[config.mk]
export PLATFORM = asap7
export DESIGN_NAME = ask_tx_sched
export DESIGN_NICKNAME = d
export VERILOG_FILES = /design/src/rtl/ask_tx_sched.sv
export SDC_FILE = /design/constraint.sdc
export NUM_CORES = 1
export LEC_CHECK = 0
export ABC_AREA = 1
export BUFFER_PORTS_ARGS = -buffer_cell BUFx2_ASAP7_75t_R
export CAP_MARGIN = 0
export CORE_ASPECT_RATIO = 1.1
export CORE_MARGIN = 1
export CORE_UTILIZATION = 25
export CORNER = BC
export CTS_CLUSTER_SIZE = 28
export DETAILED_ROUTE_END_ITERATION = 12
export SLEW_MARGIN = 40
export SYNTH_ARGS = -nofsm -noshare
export SYNTH_HDL_FRONTEND = slang
export SYNTH_SLANG_ARGS = --single-unit
[constraint.sdc]
# times in ps, capacitances in fF
create_clock -name sys_clk -period 300 [get_ports sys_clk]
set_input_delay 15 -clock sys_clk [delete_from_list [all_inputs] [get_ports sys_clk]]
set_output_delay 15 -clock sys_clk [all_outputs]
set_load 2 [all_outputs]
[src/rtl/ask_tx_sched.sv]
// Two-requester frame scheduler driving the 2ASK modulator word bus.
// Define ASK_SCHED_FIXED_PRIO_EN for fixed channel-0 priority (default: round-robin).
module ask_tx_sched #(
  parameter int unsigned B_FREQ     = 49,
  parameter int unsigned FRAME_BITS = 16,
  parameter int unsigned GAP_BITS   = 2
) (
  input  logic        sys_clk,
  input  logic        sys_rst,
  input  logic        tx_en,
  input  logic [1:0]  req_valid,
  input  logic [15:0] req_data0,
  input  logic [15:0] req_data1,
  output logic [1:0]  req_ready,
  output logic [15:0] tx_data,
  output logic        tx_busy,
  output logic        tx_grant,
  output logic        frame_done
);

  localparam int unsigned CycW   = (B_FREQ > 0) ? $clog2(B_FREQ + 1) : 1;
  localparam int unsigned BitMax = (FRAME_BITS > GAP_BITS) ? FRAME_BITS : GAP_BITS;
  localparam int unsigned BitW   = (BitMax > 0) ? $clog2(BitMax + 1) : 1;
  localparam bit          HasGap = (GAP_BITS != 0);

  localparam logic [CycW-1:0] CycLast   = CycW'(B_FREQ);
  localparam logic [CycW-1:0] CycOne    = CycW'(1);
  localparam logic [BitW-1:0] BitOne    = BitW'(1);
  localparam logic [BitW-1:0] FrameLast = BitW'(FRAME_BITS - 1);
  localparam logic [BitW-1:0] GapLast   = BitW'(HasGap ? GAP_BITS - 1 : 0);

  typedef enum logic [1:0] {StIdle, StKick, StSend, StGap} state_e;

  state_e          state_q, state_d;
  logic [15:0]     tx_data_q, tx_data_d;
  logic [15:0]     word_q, word_d;
  logic            grant_q, grant_d;
  logic            last_grant_q, last_grant_d;
  logic [CycW-1:0] cyc_q, cyc_d;
  logic [BitW-1:0] bit_q, bit_d;

  logic [1:0]  cand;
  logic        sel;
  logic        go;
  logic [15:0] xfer_word;
  logic        cyc_end;

  // Arbitration: sel names the winning channel; only meaningful when cand != 0.
  always_comb begin
    cand = req_valid & {2{tx_en}};
`ifdef ASK_SCHED_FIXED_PRIO_EN
    sel = ~cand[0];
`else
    if (cand == 2'b11) begin
      sel = ~last_grant_q;
    end else begin
      sel = ~cand[0];
    end
`endif
    go        = (state_q == StIdle) && (cand != 2'b00);
    req_ready = go ? (sel ? 2'b10 : 2'b01) : 2'b00;
    xfer_word = sel ? req_data1 : req_data0;
  end

  assign cyc_end = (cyc_q == CycLast);

  always_comb begin
    state_d      = state_q;
    tx_data_d    = tx_data_q;
    word_d       = word_q;
    grant_d      = grant_q;
    last_grant_d = last_grant_q;
    cyc_d        = cyc_q;
    bit_d        = bit_q;
    frame_done   = 1'b0;

    unique case (state_q)
      StIdle: begin
        if (go) begin
          grant_d      = sel;
          last_grant_d = sel;
          word_d       = xfer_word;
          // An unchanged word would not restart the modulator, so flip it for one cycle.
          if (xfer_word != tx_data_q) begin
            tx_data_d = xfer_word;
            state_d   = StSend;
          end else begin
            tx_data_d = ~xfer_word;
            state_d   = StKick;
          end
        end
      end
      StKick: begin
        tx_data_d = word_q;
        state_d   = StSend;
      end
      StSend: begin
        if (cyc_end) begin
          cyc_d = '0;
          if (bit_q == FrameLast) begin
            frame_done = 1'b1;
            bit_d      = '0;
            state_d    = HasGap ? StGap : StIdle;
          end else begin
            bit_d = bit_q + BitOne;
          end
        end else begin
          cyc_d = cyc_q + CycOne;
        end
      end
      StGap: begin
        if (cyc_end) begin
          cyc_d = '0;
          if (bit_q == GapLast) begin
            bit_d   = '0;
            state_d = StIdle;
          end else begin
            bit_d = bit_q + BitOne;
          end
        end else begin
          cyc_d = cyc_q + CycOne;
        end
      end
      default: state_d = StIdle;
    endcase
  end

  always_ff @(posedge sys_clk or posedge sys_rst) begin
    if (sys_rst) begin
      state_q      <= StIdle;
      tx_data_q    <= 16'h0000;
      word_q       <= 16'h0000;
      grant_q      <= 1'b0;
      last_grant_q <= 1'b1;
      cyc_q        <= '0;
      bit_q        <= '0;
    end else begin
      state_q      <= state_d;
      tx_data_q    <= tx_data_d;
      word_q       <= word_d;
      grant_q      <= grant_d;
      last_grant_q <= last_grant_d;
      cyc_q        <= cyc_d;
      bit_q        <= bit_d;
    end
  end

  assign tx_data  = tx_data_q;
  assign tx_busy  = (state_q != StIdle);
  assign tx_grant = grant_q;

endmodule

==> results of run 1 <==
-- cell type report --
class | instances | area (um^2) | area share, %
Sequential cell | 47 | 17.82 | 24.63
Tap cell | 122 | 3.558 | 4.917
Inverter | 82 | 3.776 | 5.220
Multi-Input combinational cell | 350 | 38.42 | 53.10
Tie cell | 47 | 2.056 | 2.842
Timing Repair Buffer | 75 | 6.138 | 8.484
Clock buffer | 6 | 0.5832 | 0.8061
-- metal layers --
metal  up-vias  global-route usage (%)  wire [um]  part of all wire (%)
M2        2481                   12.73        576                    44
M7           -                       0          0                     0
M6           0                       0          0                     0
M3         164                   9.651        615                    47
M5           0                   1.438         40                   3.0
M4          36                   1.223         84                   6.4
M1        1794                       -          -                     -
-- layout by cell type (no fill, tap or decap), drive strengths merged --
cell / instances
INV: 82
BUF: 81
OAI21: 62
NOR2: 62
AOI21: 58
NAND2: 58
DFFASRHQN: 47
TIEHI: 47
AO21: 42
NAND3: 37
XOR2: 7
AND2: 6
OAI22: 6
AND3: 3
OA21: 3
OA211: 2
AND4: 1
OR5: 1
AO22: 1
AND5: 1
-- logic make-up (layout without fill, tap and decap cells) --
kind of cell    after synthesis  count (layout)  share of synthesized area (%)
buf+inv                     108             163                          12.17
other cells                   1              47                        0.06826
compound gates              174             174                          29.99
simple gates                169             169                          28.21
flops                        47              47                          27.80
xor+xnor                      7               7                          1.752
-- sequential cells by signal, summed over array words and instances (netlist names) --
| signal | cells |
|---|---|
| tx_data | 16 |
| word_q | 16 |
| last_grant_q | 1 |
| bit_q | 5 |
| cyc_q | 6 |
| state_q | 2 |
| tx_grant | 1 |
-- worst paths after layout --
path | slack, ps | depth (start not counted) | endpoint | from
setup / recovery | 19 | 13 | tx_data[11]$_DFFE_PP0P_ | last_grant_q$_DFFE_PP1P_
hold / removal | 8 | 2 | tx_data[5]$_DFFE_PP0P_ | sys_rst
setup reg to reg | 19 | 13 | tx_data[11]$_DFFE_PP0P_ | last_grant_q$_DFFE_PP1P_
hold reg to reg | 45 | 1 | last_grant_q$_DFFE_PP1P_ | last_grant_q$_DFFE_PP1P_
max in group asynchronous | 218 | 3 | word_q[12]$_DFFE_PP0P_ | sys_rst
min in group sys_clk | 16 | 4 | last_grant_q$_DFFE_PP1P_ | tx_en
-- Yosys cell counts (3+ instances only) --
| master | n |
|---|---|
| OAI21x1 | 62 |
| INVx1 | 72 |
| XOR2x2 | 7 |
| BUFx6f | 5 |
| INVx2 | 9 |
| AND2x2 | 6 |
| NOR2x2 | 4 |
| AOI21x1 | 58 |
| NOR2x1 | 58 |
| DFFASRHQNx1 | 47 |
| AO21x1 | 42 |
| BUFx2 | 6 |
| AND3x1 | 3 |
| BUFx4f | 3 |
| BUFx8 | 4 |
| OAI22x1 | 6 |
| BUFx12f | 5 |
| NAND3x1 | 37 |
| NAND2x1 | 53 |
| NAND2x2 | 5 |
| OA21x2 | 3 |
-- power by group through the flow --
stage | clock network, mW | registers, mW | logic [mW]
after CTS | 0.119 | 0.184 | 0.119
after detailed placement | 0 | 0.190 | 0.119
after global placement | 0 | 0.190 | 0.119
final | 0.115 | 0.184 | 0.119
after global routing | 0.124 | 0.184 | 0.126
after floorplan | 0 | 0.190 | 0.0978
-- repair_timing --
| action | 4_1_cts | 5_1_grt |
|---|---|---|
| setup buffers | 0 | 4 |
| setup endpoints to repair | 0 | 1 |
| resized for setup | 0 | 0 |
-- worst max-delay path: stages (launching register included) --
cell	delay (ps)
DFFASRHQNx1	53
NAND2x2	20
INVx5	15
BUFx6f	23
OAI21x1	18
AOI21x1	16
NOR2x1	11
NOR2x1	10
NAND2x1	15
NOR2x2	9
BUFx6f	20
NAND3x1	19
AOI21x1	10
OAI21x1	11
-- stage by stage --
stage	cells	hold slack [ps]	power [mW]	cell area [um^2]
floorplan	552	43.37	0.2879	66.09
global placement	719	44.24	0.3086	71.35
detailed placement	719	45.36	0.3085	71.35
CTS	725	9.553	0.4221	71.94
global route	729	13.58	0.4342	72.35
finish	729	8.110	0.4181	72.35
==> out/metrics.yaml, run 1 <==
drc_errors: 0
p_comb_share_pct: 28.4
skew_ps: 2.750
p_sw_share_pct: 36.01
synth_area_leaders: "DFFASRHQNx1, OAI21x1, AOI21x1, NAND3x1, NOR2x1"
netlist_instances: 506
power_switching_mw: 0.1506
status: "completed"
maxCapViolCount: 0
netlist_area_um2: 64.08
power.density_nw_per_um2: 5779
drt-initial-drc-count: 49
required_ps: 330
clock-sinks: 47
ys.flop_type: "DFFASRHQNx1"
nets: 645
tightest_slew_ps: 156.8
viasPerCell: 6.139
insertion_delay_ps: 43
post_synth.cell_area_avg_um2: 0.1266
max_freq_mhz: 3559
clkTransAtPathRegs_ps: 19
max_slew_margin_pct: 51.00
hold_viol_final: 0
die_w_um: 17.26
io_buffers: 57
min_period_ps: 280.9
seqPwrFrac_pct: 44.0
period_share_pct: 93.65
grt_usage_pct: 5.117
initial_core_util_pct: 25.55
vias: 4475
p_leak_nw: 40.34
dieArea_um2: 324.4
grt_max_degree: 33
synth.top_cell.area_share_pct: 27.80
grt_pass1_wl_mm: 2.132
rows: 61
ios: 58
drive_gt1_share_pct: 19.44
grt-ovfl-total: 0
ir_drop_uv: 1980
cp_data_arrival_time_ps: 311
end_kind: "flip-flop"
final.setup.tns_ps: 0
die_h_um: 18.79
seq_area_frac_synth_pct: 27.80
gp_congestion: 0.5654
setup_ws_ps: 19.05
first_pass_iters: 4
fill_cells: 1189
yosys.area.top_type: "DFFASRHQNx1"
async_flop_share_pct: 100.0
final_max_slew_viol_count: 0
postRouteWirelength_mm: 1.316
wire_per_inst_um: 1.805
core_um2: 250.8
cts_buffer_depth: 2
diodes: 0
numCtsBuffers: 5
setup_viol: 0
final_antenna_net_count: 0
final_util_pct: 28.85
rsz0062_at_grt: "false"
grt_pass1_vias: 4157
hold_class: "in2async"
clkPwrFrac_pct: 27.5
cts_tree: "done"
clock_tree.root_cell: "BUFx4"
syn_to_final_growth_pct: 12.90
htree_levels: 2
place_hpwl_mm: 1.052
cellInternalPower_mw: 0.2675
crit_fanout: 16
worstSetupPathType: "reg2reg"
synth_cell_types: 30
synth-seq-cells: 47
ctsHoldBuffers: 0
dp_slack_ps: 10.99
startpoint_type: "flip-flop"
ys_warn_count: 1
(Power assumes the default switching activity.)
==> inputs of run 2 (changes only) <==
- CTS_BUF_LIST: default -> BUFx4_ASAP7_75t_R BUFx8_ASAP7_75t_R
==> run 2 against run 1 <==
  * Core utilization hardly changed
  * Fmax up 0.15%
  * Clock-buffer cell count is the same
  * First-iteration DRC count is 4.1% lower
  * Largest cell class unchanged
  * Critical path type unchanged
  * Critical path depth unchanged
==> out/metrics.yaml, run 2 (synthesis gave the netlist of run 1 again) <==
final.setup.tns_ps: 0  # unchanged
cts_tree: "done"
drt-initial-drc-count: 47  # -4.1%
nets: 645  # unchanged
hold_class: "in2async"
ff2ff_path_depth: 13  # unchanged
grt_max_degree: 33  # unchanged
setup_viol: 0  # unchanged
required_ps: 330  # about the same
crit_fanout: 16  # unchanged
fin_area_um2: 72.38  # about the same
final_cells: 729  # unchanged
grt-ovfl-total: 0  # unchanged
vias: 4485  # +0.22%
rows: 61  # unchanged
startpoint_type: "flip-flop"
final_antenna_net_count: 0  # unchanged
ir_drop_uv: 1986  # +0.30%
grt_pass1_vias: 4158  # +0.024%
grt_pass1_wl_mm: 2.131  # about the same
ctsHoldBuffers: 0  # unchanged
regToRegStartpoint: "last_grant_q$_DFFE_PP1P_"
dp_slack_ps: 10.99  # unchanged
status: "completed"
whs_ps: 7.986  # -0.1238 ps
final_max_slew_viol_count: 0  # unchanged
final_util_pct: 28.86  # about the same
io_buffers: 57  # unchanged
wire_per_inst_um: 1.808  # +0.15%
power.density_nw_per_um2: 5819  # +0.70%
drc_errors: 0  # unchanged
dieArea_um2: 324.4  # unchanged
grt_usage_pct: 5.110  # -0.0064 points
first_pass_iters: 3  # -1
worstSetupPathType: "reg2reg"
die_w_um: 17.26  # unchanged
end_kind: "flip-flop"
core_um2: 250.8  # unchanged
skew_ps: 2.932  # +0.1823 ps
period_share_pct: 93.50  # -0.14 points
setup_ws_ps: 19.49  # +0.4334 ps
clkTransAtPathRegs_ps: 19  # about the same
place_hpwl_mm: 1.052  # unchanged
initial_core_util_pct: 25.55  # unchanged
max_freq_mhz: 3565  # +0.15%
drive_gt1_share_pct: 19.44  # unchanged
rsz0062_at_grt: "false"
max_slew_margin_pct: 51.06  # +0.068 points
final_common_cell: "INVx1"
cp_data_arrival_time_ps: 310  # about the same
maxCapViolCount: 0  # unchanged
diodes: 0  # unchanged
ios: 58  # unchanged
die_h_um: 18.79  # unchanged
gp_congestion: 0.5654  # unchanged
p_leak_nw: 40.37  # about the same
rr_endpoint: "tx_data[11]$_DFFE_PP0P_"
syn_to_final_growth_pct: 12.95  # about the same
clock-sinks: 47  # unchanged
min_period_ps: 280.5  # -0.4334 ps
htree_levels: 2  # unchanged
fill_cells: 1188  # -0.084%
hold_viol_final: 0  # unchanged
placed_area_um2: 71.35  # unchanged
p_total_mw: 0.4212  # +0.74%
postRouteWirelength_mm: 1.318  # +0.15%
tightest_slew_ps: 156.6  # -0.2161 ps
insertion_delay_ps: 43  # about the same
numCtsBuffers: 5  # unchanged
viasPerCell: 6.152  # +0.22%
clock_tree.root_cell: "BUFx4"
r2r_slack_ps: 19  # about the same
most-common-layout-cells: "INVx1, OAI21x1, NOR2x1, AOI21x1, BUFx2"
cts_buffer_depth: 2  # unchanged
dp_cells: 719  # unchanged
[run 2: worst max-delay path, stage by stage, from the launching register on]
cell         delay (ps)
DFFASRHQNx1          53
NAND2x2              20
INVx5                15
BUFx6f               23
OAI21x1              18
AOI21x1              16
NOR2x1               11
NOR2x1               10
NAND2x1              15
NOR2x2                9
BUFx6f               20
NAND3x1              19
AOI21x1              10
OAI21x1              11
[run 2: cell type report]
type | instances | area, um^2 | share of cell area [%]
well taps | 122 | 3.558 | 4.915
clock buffers | 6 | 0.6124 | 0.8461
multi-input cells | 350 | 38.42 | 53.08
flip-flops and latches | 47 | 17.82 | 24.62
tie cells | 47 | 2.056 | 2.840
repair buffers | 75 | 6.138 | 8.481
inverters | 82 | 3.776 | 5.218
[run 2: what timing repair did]
item,CTS,global route
gates resized for setup,0,0
setup endpoints to repair,0,1
setup buffers,0,4
[run 2: how the worst max path moves through the flow]
stage	from	end	slack [ps]	cells past startpoint
floorplan	last_grant_q$_DFFE_PP1P_	tx_data[6]$_DFFE_PP0P_	37	14
global placement	last_grant_q$_DFFE_PP1P_	state_q[1]$_DFFE_PP0P_	13	12
detailed placement	last_grant_q$_DFFE_PP1P_	state_q[1]$_DFFE_PP0P_	11	12
CTS	last_grant_q$_DFFE_PP1P_	state_q[1]$_DFFE_PP0P_	7	12
global route	last_grant_q$_DFFE_PP1P_	tx_data[11]$_DFFE_PP0P_	13	13
finish	last_grant_q$_DFFE_PP1P_	tx_data[11]$_DFFE_PP0P_	19	13
[run 2: layer usage]
| metal | wire length, um | vias to the layer above | GRT usage, % |
|---|---|---|---|
| M7 | 0 | - | 0 |
| M6 | 0 | 0 | 0 |
| M5 | 39 | 0 | 1.401 |
| M4 | 84 | 35 | 1.223 |
| M3 | 617 | 165 | 9.651 |
| M2 | 576 | 2491 | 12.73 |
| M1 | - | 1794 | - |
[run 2: report_power, final]
part,switching (mW),total [mW],internal (mW)
Sequential,0,0.184,0.184
Clock,0.0701,0.118,0.0482
Combinational,0.0800,0.119,0.0388
